--- src/rtl/decode_stage.sv ---
// Decode stage: field extraction, 8x16 register file with write-through read,
// load-use stall / halt / flush control FSM and the decode/execute pipeline register.
module decode_stage (
    input  logic        clk,
    input  logic        rst,
    input  logic [31:0] i_pc,
    input  logic [31:0] i_instruction,
    input  logic        i_flush,
    input  logic        i_wb_en,
    input  logic [2:0]  i_wb_addr,
    input  logic [15:0] i_wb_data,
    output logic        o_fetch_en,
    output logic [1:0]  o_pc_select,
    output logic        o_valid,
    output logic [31:0] o_pc,
    output logic [4:0]  o_opcode,
    output logic [2:0]  o_rdst,
    output logic [15:0] o_rdata1,
    output logic [15:0] o_rdata2,
    output logic [15:0] o_imm,
    output logic        o_we,
    output logic        o_mem_read,
    output logic        o_mem_write,
    output logic        o_halted
);

    localparam int unsigned XLEN   = 32;
    localparam int unsigned DW     = 16;
    localparam int unsigned OPW    = 5;
    localparam int unsigned RAW    = 3;
    localparam int unsigned NREG   = 8;
    localparam int unsigned PSW    = 2;

    localparam logic [PSW-1:0] PC_HOLD = 2'b00;
    localparam logic [PSW-1:0] PC_INC2 = 2'b01;
    localparam logic [PSW-1:0] PC_INC4 = 2'b10;

    localparam logic [OPW-1:0] OP_NOP = 5'b00000;
    localparam logic [OPW-1:0] OP_HLT = 5'b01111;
    localparam logic [OPW-1:0] OP_LDD = 5'b11000;
    localparam logic [OPW-1:0] OP_STD = 5'b11001;

    typedef enum logic [1:0] {
        ST_RUN   = 2'b00,
        ST_STALL = 2'b01,
        ST_HALT  = 2'b10
    } state_e;

    typedef struct packed {
        logic            valid;
        logic [XLEN-1:0] pc;
        logic [OPW-1:0]  opcode;
        logic [RAW-1:0]  rdst;
        logic [DW-1:0]   rdata1;
        logic [DW-1:0]   rdata2;
        logic [DW-1:0]   imm;
        logic            we;
        logic            mem_read;
        logic            mem_write;
    } pipe_t;

    state_e          state_q, state_d;
    pipe_t           pipe_q, pipe_d;
    logic            fetch_en_q, fetch_en_d;
    logic [PSW-1:0]  pc_sel_q, pc_sel_d;
    logic            halted_q, halted_d;
    logic [DW-1:0]   rf_q [NREG];

    // Instruction word fields
    logic [OPW-1:0]  opcode;
    logic [RAW-1:0]  rdst;
    logic [RAW-1:0]  rsrc1;
    logic [RAW-1:0]  rsrc2;
    logic [DW-1:0]   imm_field;
    logic            unused_word_bits;

    assign opcode           = i_instruction[31:27];
    assign rdst             = i_instruction[26:24];
    assign rsrc1            = i_instruction[23:21];
    assign rsrc2            = i_instruction[20:18];
    assign imm_field        = i_instruction[15:0];
    assign unused_word_bits = ^i_instruction[17:16];

    // Opcode class decode
    logic is_alu, is_ctrl, is_immalu, is_mem_cls;
    logic is_nop, is_hlt, is_ldd, is_std, is_rsvd;
    logic two_word, uses_rs1, uses_rs2, writes_rd;

    always_comb begin
        is_alu     = (opcode[4:3] == 2'b00);
        is_ctrl    = (opcode[4:3] == 2'b01);
        is_immalu  = (opcode[4:3] == 2'b10);
        is_mem_cls = (opcode[4:3] == 2'b11);
        is_nop     = (opcode == OP_NOP);
        is_hlt     = (opcode == OP_HLT);
        is_ldd     = (opcode == OP_LDD);
        is_std     = (opcode == OP_STD);
        is_rsvd    = is_mem_cls && !is_ldd && !is_std;
        two_word   = opcode[4];
        uses_rs1   = is_alu || (is_ctrl && !is_hlt) || is_immalu || is_ldd || is_std;
        uses_rs2   = is_alu || is_std;
        writes_rd  = (is_alu && !is_nop) || is_immalu || is_ldd;
    end

    // Register file reads with write-through from the writeback port
    logic [DW-1:0] rd1_val;
    logic [DW-1:0] rd2_val;

    always_comb begin
        rd1_val = rf_q[rsrc1];
        rd2_val = rf_q[rsrc2];
        if (i_wb_en && (i_wb_addr == rsrc1)) begin
            rd1_val = i_wb_data;
        end
        if (i_wb_en && (i_wb_addr == rsrc2)) begin
            rd2_val = i_wb_data;
        end
    end

    // Load-use hazard against the load sitting in the execute register
    logic load_use;

    always_comb begin
        load_use = pipe_q.valid && pipe_q.mem_read &&
                   ((uses_rs1 && (pipe_q.rdst == rsrc1)) ||
                    (uses_rs2 && (pipe_q.rdst == rsrc2)));
    end

    // Fully decoded payload for a normal issue; reserved opcodes collapse to NOP
    pipe_t issue;

    always_comb begin
        issue           = '0;
        issue.valid     = 1'b1;
        issue.pc        = i_pc;
        issue.opcode    = is_rsvd ? OP_NOP : opcode;
        issue.rdst      = rdst;
        issue.rdata1    = rd1_val;
        issue.rdata2    = rd2_val;
        issue.imm       = two_word ? imm_field : DW'(0);
        issue.we        = writes_rd;
        issue.mem_read  = is_ldd;
        issue.mem_write = is_std;
    end

    // Next-state and next-output logic; bubble and hold are the defaults
    always_comb begin
        state_d    = state_q;
        pipe_d     = '0;
        fetch_en_d = 1'b0;
        pc_sel_d   = PC_HOLD;

        case (state_q)
            ST_HALT: begin
                state_d = ST_HALT;
            end
            ST_RUN, ST_STALL: begin
                if (i_flush) begin
                    state_d    = ST_RUN;
                    fetch_en_d = 1'b1;
                end else if (is_hlt) begin
                    state_d = ST_HALT;
                end else if (load_use) begin
                    state_d = ST_STALL;
                end else begin
                    state_d    = ST_RUN;
                    pipe_d     = issue;
                    fetch_en_d = 1'b1;
                    pc_sel_d   = two_word ? PC_INC4 : PC_INC2;
                end
            end
            default: begin
                state_d = ST_RUN;
            end
        endcase

        halted_d = (state_d == ST_HALT);
    end

    // State and pipeline registers
    always_ff @(posedge clk) begin
        if (rst) begin
            state_q    <= ST_RUN;
            pipe_q     <= '0;
            fetch_en_q <= 1'b0;
            pc_sel_q   <= PC_HOLD;
            halted_q   <= 1'b0;
        end else begin
            state_q    <= state_d;
            pipe_q     <= pipe_d;
            fetch_en_q <= fetch_en_d;
            pc_sel_q   <= pc_sel_d;
            halted_q   <= halted_d;
        end
    end

    // Register file write port; active in every state, reset wins
    always_ff @(posedge clk) begin
        if (rst) begin
            for (int i = 0; i < int'(NREG); i++) begin
                rf_q[i] <= '0;
            end
        end else if (i_wb_en) begin
            rf_q[i_wb_addr] <= i_wb_data;
        end
    end

    assign o_fetch_en  = fetch_en_q;
    assign o_pc_select = pc_sel_q;
    assign o_halted    = halted_q;
    assign o_valid     = pipe_q.valid;
    assign o_pc        = pipe_q.pc;
    assign o_opcode    = pipe_q.opcode;
    assign o_rdst      = pipe_q.rdst;
    assign o_rdata1    = pipe_q.rdata1;
    assign o_rdata2    = pipe_q.rdata2;
    assign o_imm       = pipe_q.imm;
    assign o_we        = pipe_q.we;
    assign o_mem_read  = pipe_q.mem_read;
    assign o_mem_write = pipe_q.mem_write;

endmodule

--- config.mk ---
export PLATFORM = ihp-sg13g2
export DESIGN_NAME = decode_stage
export DESIGN_NICKNAME = d
export VERILOG_FILES = /design/src/rtl/decode_stage.sv
export SDC_FILE = /design/constraint.sdc
export NUM_CORES = 1
export LEC_CHECK = 0
export BUFFER_PORTS_ARGS = -buffer_cell sg13g2_buf_2
export CAP_MARGIN = 20
export CORE_ASPECT_RATIO = 1.4
export CORE_UTILIZATION = 60
export CTS_CLUSTER_DIAMETER = 100
export CTS_CLUSTER_SIZE = 4
export DETAILED_ROUTE_END_ITERATION = 10
export GPL_TIMING_DRIVEN = 0
export PLACE_DENSITY = 0.86
export SETUP_SLACK_MARGIN = 0.02
export SLEW_MARGIN = 20
export SYNTH_ARGS = -nofsm -noshare
export SYNTH_HDL_FRONTEND = slang
export SYNTH_SLANG_ARGS = --single-unit
--- constraint.sdc ---
create_clock -name clk -period 2.34 [get_ports clk]
set_clock_uncertainty 0.05 [all_clocks]
set_input_delay 0.234 -clock clk [delete_from_list [all_inputs] [get_ports clk]]
set_output_delay 0.234 -clock clk [all_outputs]
set_load 0.02 [all_outputs]
==> reports/results.txt, run 1 <==
The flow ran to the end, but the final reports show violations. The final reports fail on max-fanout violations. Total standard cell area after synthesis: 20,300 um2. On the critical path, the stage with the largest delay is an instance of dlygate4sd3_1. The run gives 48,100 um2 as the die area. The first global-routing pass estimated 117 mm of wire.

The library cell appearing most often on the critical path was buf_4. For this configuration, the core starts out at a cell density of 60.8%. Number of endpoints with negative hold slack in the final report: 0.

The pre-antenna-repair detailed-routing pass consisted of 5 iterations. The run gives 0.20 ns as the flop-to-flop setup slack. Measured against its own limit, the worst slew margin works out to 78.5%.

The logs give 645 nW for the standby leakage power and 1 for the number of max-fanout violations in the final report. Kind of cell adding the most delay to the critical path: buffers and inverters. The die is 253 um tall. Entering global routing, the biggest net connects 17 pins.

The top cell types in the final layout, fill and taps aside, are dfrbpq_1, tiehi, buf_2. The tree is rooted in a buf_8. Measured in cells, the most critical reg-to-reg path has a length of 12. Setup repair after global routing left no endpoint under its margin. The worst stage delay on the critical path works out to 0.37 ns.

The tools report the endpoint of the most critical register-to-register path as o_pc[11]. IR analysis of the VDD net gives a maximum drop of 7.20 mV. Routability-driven placement finished with a final weighted congestion of 0.500.

Power comes to 13.3 mW. The post-detailed-route DRC marker count is 0. The startpoint identified for the worst hold timing path is i_instruction[29]. Counting the fill cells in the layout gives 720. The tools report the end point of the most critical hold path as o_opcode[2]. The worst min-delay path category is input port to register. In the synthesized netlist, the number of instances is 1,056. The number of synthesized register bits was 225. The total global-route track usage was 22.9%. The clock sink count is 225.

The initial antenna violation count is 0. The critical setup path kind was input port to register. TritonCTS built the clock tree. The first-iteration detailed-routing DRC count was 2,497.

The clock slew at the register clock pins of the worst setup and hold paths came out at 0.02 ns. Data arrives at the worst endpoint at 2.44 ns. The number of hold buffers added after CTS was 53. The sequential area share after synthesis was 54.3%; the highest achievable clock rate was 0.448 GHz. The total wire length after detailed routing is 91.1 mm, and the post-cts sizing count is 0. TritonCTS created 74 clock buffers. The clock period could shrink to 2.23 ns. In this run the power density over the cells is 465 nW/um2.

In this run the remaining antenna-violating nets after routing total 0. Setup violations remaining at the end of the flow were counted as 0. The overflow left after global routing came out at 0. The region available for standard cell placement spans 33,400 um2. The transition time at the pin with the least slew margin is 0.539 ns. The number of max-slew violations in the final report was 0. The clock reaches the later pin of the worst-skew pair after 0.39 ns.

The ratio of cells with drive above 1 in the final layout is 16.2%, and the number of library cell types mapped by synthesis is 31. The H-tree was split into 4 levels. The antenna diode count is 0, and the biggest fanout along the worst timing path is 8. The average cell area after synthesis was 19.2 um2. Input and output buffers added on the ports amount to 152. The critical path goes through dlygate4sd3_1 > buf_4 > or2_1 > buf_4 > a221oi_1 > nand3_1 > buf_4 > nand4_1 > buf_8 > inv_8 > buf_16 > buf_1 > buf_8 > buf_1 > and2_1.

The startpoint kind of the worst setup timing path is an input port. The via count of the first global-routing pass is 12,100, and the count of buffer and inverter cells on the critical path is 10. After legalization and detailed placement, the total HPWL measured 41.0 mm. During I/O placement, the number of pins put on the boundary was 183.

STA puts the critical path data required time at 2.55 ns. The number of warnings issued by yosys was 1. The routed length per instance was 54.9 um; the tapcell count was 0. The number of violations of the max-capacitance limit is 0, and the setup TNS after final layout is 0 ns. Dividing the detail-routed via count by the number of cells gives 8.15. The final critical path takes up 95.4% of the cycle. The hold path depth is 2, and the detailed-route via count is 13,500. Startpoint of the worst-slack reg-to-reg timing path: o_rdst[1]. The synthesis-to-layout area growth came out at 40.4%.

The type of destination of the critical path is a register. Die outline width: 191 um. The maximum buffer depth of the clock tree was 3; the post-CTS setup-driven buffer insertion count was 0.

Row count: 57. The number of nets in the finished design is 1,737.
## synth_stat cells
library cell / count / share of area, %
inv_8: 1 / 0.089
nand2b_1: 141 / 6.3
or2_1: 4 / 0.18
o21ai_1: 130 / 5.8
inv_1: 1 / 0.027
buf_16: 1 / 0.22
buf_8: 2 / 0.23
and2_1: 56 / 2.5
a22oi_1: 8 / 0.43
xor2_1: 1 / 0.071
mux4_1: 56 / 11
nand3_1: 5 / 0.22
buf_2: 18 / 0.80
nor3_2: 2 / 0.16
nor3_1: 24 / 1.1
tiehi: 1 / 0.036
and4_1: 3 / 0.21
buf_1: 72 / 2.6
and3_1: 3 / 0.19
mux2_1: 40 / 3.6
dfrbpq_1: 225 / 54
buf_4: 11 / 0.79
a221oi_1: 1 / 0.071
nor2b_1: 4 / 0.18
xnor2_1: 10 / 0.71
nor4_1: 1 / 0.054
nor2_1: 69 / 2.5
a21oi_1: 20 / 0.89
nand4_1: 7 / 0.38
a21o_1: 1 / 0.063
nand2_1: 138 / 4.9
## worst register-to-register path: cells and delay by family, from the launching register on
family	cells	stage delay, ns
flip-flops	1	0.27
XOR/XNOR	1	0.17
buffers and inverters	7	0.93
AO/OA/AOI/OAI	1	0.11
AND/OR/NAND/NOR	3	0.49
## where the power goes
part	switching, mW	total [mW]	internal, mW
clock	2.01	7.00	4.99
combinational	0.502	0.869	0.367
sequential	0.0551	5.39	5.34
## flip-flops by register name (all words and copies together), names as in the netlist
signal / count
o_mem_write: 1
o_mem_read: 1
o_rdata2: 16
o_opcode: 5
o_pc: 32
o_rdata1: 16
o_we: 1
o_rdst: 3
state_q: 2
o_valid: 1
o_fetch_en: 1
rf_q: 128
o_pc_select: 2
o_imm: 16
## worst max path at each step
stage,slack (ns),start,cells after the start,end
after floorplan,0.96,i_instruction[28],12,o_pc[10]
after global placement,0.70,i_instruction[23],6,o_rdata1[13]
after detailed placement,0.18,i_instruction[23],13,o_pc[9]
after CTS,0.35,i_instruction[28],15,o_pc[11]
after global routing,0.10,i_instruction[28],15,o_pc[11]
final,0.11,i_instruction[28],15,o_pc[11]
## routing by layer
metal / global-route usage (%) / wire (um)
Metal2: 53.6 / 33100
Metal3: 29.2 / 33200
Metal4: 12.5 / 23400
Metal5: 0.102 / 1380
## through the flow
step                setup slack (ns)  utilization, %  hold slack, ns  area [um2]  std cells
global placement               0.696            69.8           0.247       23300       1432
detailed placement             0.179            71.7           0.258       23900       1519
global route                   0.103            85.4         0.00542       28500       1657
CTS                            0.345            85.3        0.000183       28500       1655
finish                         0.107            85.4          0.0466       28500       1657
floorplan                      0.961               -           0.237       21900       1280
## cells by family after synthesis
logic type | share of synthesized area (%)
compound gates | 7.26
xor+xnor | 0.786
buf+inv | 4.73
flops | 54.3
mux | 14.1
other cells | 0.0357
simple gates | 18.8
## final cells by class
type	count	area (um2)	area share [%]
buffer	104	938	3.29
clock buffer	81	3650	12.8
clock inverter	2	12.7	0.0445
inverter	2	23.6	0.0827
multi-input combinational	724	8320	29.2
sequential	225	11000	38.7
tie	225	1630	5.73
timing repair buffer	294	2910	10.2
Power figures use the tool's default switching activity.
==> run 2: changes to the inputs <==
CORE_UTILIZATION = 55   (was 60)
PLACE_DENSITY = 0.79   (was 0.86)
==> reports/results.txt, run 2 (same netlist as run 1, synthesis figures left out) <==
The checks that failed: max-fanout violations. The routed length per instance is 40.6 um. After the last flow step, the layout net total stands at 1,747. Once detailed placement completed, the half-perimeter wirelength came to 40.6 mm. Summing all flip-flop and latch instances after layout gives 11,000 um2.

Fill cells in the final layout number 1,169. The run gives 5 as the first-pass detailed-route iteration total. The first global-routing pass estimated 91.7 mm of wire. STA classifies the critical path endpoint as a register. For this configuration, the core starts out at a cell density of 56.3%.

Clock tree synthesis found a total of 225 sinks. The final critical-path share of the clock period is 99.4%, and the die area is 51,800 um2. The region available for standard cell placement spans 36,100 um2. The critical path in this run is classified as input port to register.

TritonCTS built the clock tree. The worst-case setup slack after placement is 0.0624 ns. The tools report the startpoint kind of the worst setup timing path as an input port. The run gives 0 as the final setup violation count. For this run, design rule violations remaining after detail routing come to 0. The tools report the clock insertion delay at the later pin of the skew report as 0.39 ns.

The final worst setup slack is 0.0142 ns. The number of max-slew violations in the final report is 0, and the area of all placed cells without fillers is 28,700 um2. 0 antenna diodes ended up in the layout.

Summing all multi-input logic gate instances after layout gives 8320 um2. The initialized floorplan defines 59 standard-cell rows. The transition time at the pin with the least slew margin was 0.495 ns.

At the end of routability-driven placement, the weighted congestion stood at 0.507. The worst pin sits at a relative slew slack of 80.2%. The CTS H-tree depth is 4, and the biggest fanout along the worst timing path is 8. The run gives 3 as the maximum buffer depth of the clock tree.

Data on the critical path arrives at its endpoint at 2.54 ns. The tools report the post-CTS setup-driven buffer insertion count as 0. Counting the buffers created by CTS gives 74. The largest vdd supply drop is 4.30 mV.

The clock slew at the register clock pins of the worst setup and hold paths was 0.02 ns; the synthesis-to-layout area growth was 41.2%. The routed layout has 11,400 vias. The time the worst path needs with I/O delays and setup is 2.33 ns. The logs give 79.5% for the final cell utilization of the core and 0 for the initial antenna violation count. The count of nets left with antenna violations once routing finished came out at 0.

From left edge to right edge, the die measures 197 um. The register with the most flip-flops in the layout has 128 of them. For this design the top-level I/O count stands at 183. Buffers placed on the I/O ports in this run total 152. The cell sitting at the root of the clock tree is a buf_8.

The average vias per placed instance works out to 6.82. The library cells used most frequently in the layout, excluding fill and tap cells, are dfrbpq_1, tiehi, buf_2. Number of violations of the max-capacitance limit: 0. The analysis attributes to cell leakage a power of 754 nW.

The worst min-delay path category is input port to register. Power per cell area: 453 nW/um2. The tapcell count is 0, and the total global-route track usage is 16.4%. Derived from the worst setup path, the maximum achievable clock frequency is 0.430 GHz.

Entering global routing, the biggest net connects 17 pins. For this run the aggregate overflow at the end of global routing stands at 0. In this run the vertical extent of the chip is 262 um. The number of endpoints with negative hold slack in the final report was 0. For the via count of the first global-routing pass, the log shows 10,500.

The register name with the most flops was rf_q. The total wire length after detailed routing is 67.8 mm, and the cell area after placement is 23,900 um2. The logs give 1 for the number of max-fanout violations in the final report and 2.56 ns for the required arrival time at the worst endpoint. For this block, the initial DRC count from the detailed router was 1,335. The ratio of cells with drive above 1 in the final layout works out to 16.1%. The flow ran to the end, but the final reports show violations.
## run 2: cell count changes in the layout (fill, tap and decap cells not counted)
cell,change
dlygate4sd3_1,+10
## run 2: final timing paths
path	start	to	slack, ns	cells past startpoint
min	i_wb_data[6]	rf_q[3][6]	0.007	3
max	i_instruction[31]	o_pc[8]	0.01	15
max reg2reg	o_rdst[1]	o_pc[8]	0.30	12
min reg2reg	rf_q[0][12]	rf_q[0][12]	0.27	2
## run 2: area by class of cell
cell class / instances / area share (%)
multi-input combinational: 724 / 29.0
buffer: 104 / 3.27
inverter: 2 / 0.0823
clock inverter: 2 / 0.0443
clock buffer: 81 / 12.7
tie: 225 / 5.69
sequential: 225 / 38.4
timing repair buffer: 304 / 10.7
## run 2: timing repair
action,in CTS,in global routing
gates resized for setup,0,0
hold endpoints to repair,68,2
hold buffers,63,2
## run 2: layer usage
layer   track usage, %  wire length [um]
Metal2            42.3             31500
Metal3            21.8             26400
Metal4            4.21              9770
Metal5               0               137
## run 2: metrics by stage
stage	hold slack (ns)	power (mW)	instances	setup TNS, ns
global placement	0.248	6.01	1432	0
floorplan	0.237	5.83	1280	0
finish	0.00688	13.0	1667	0
CTS	0.000223	12.8	1665	0
detailed placement	0.254	6.06	1519	0
global route	-0.0240	13.2	1667	-0.0209
## run 2: report_power, final
group / internal (mW) / total (mW) / switching [mW]
registers: 5.34 / 5.38 / 0.0423
logic: 0.374 / 0.796 / 0.422
clock network: 4.98 / 6.81 / 1.83
total: 10.7 / 13.0 / 2.29
## run 2: worst max-delay path, cell delays in order
cell	delay [ns]
dlygate4sd3_1	0.37
buf_4	0.11
buf_1	0.17
and2_1	0.19
a221oi_1	0.17
nand3_1	0.09
buf_4	0.12
nand4_1	0.17
buf_8	0.15
inv_8	0.03
buf_16	0.06
buf_1	0.22
buf_8	0.14
buf_1	0.16
and2_1	0.15
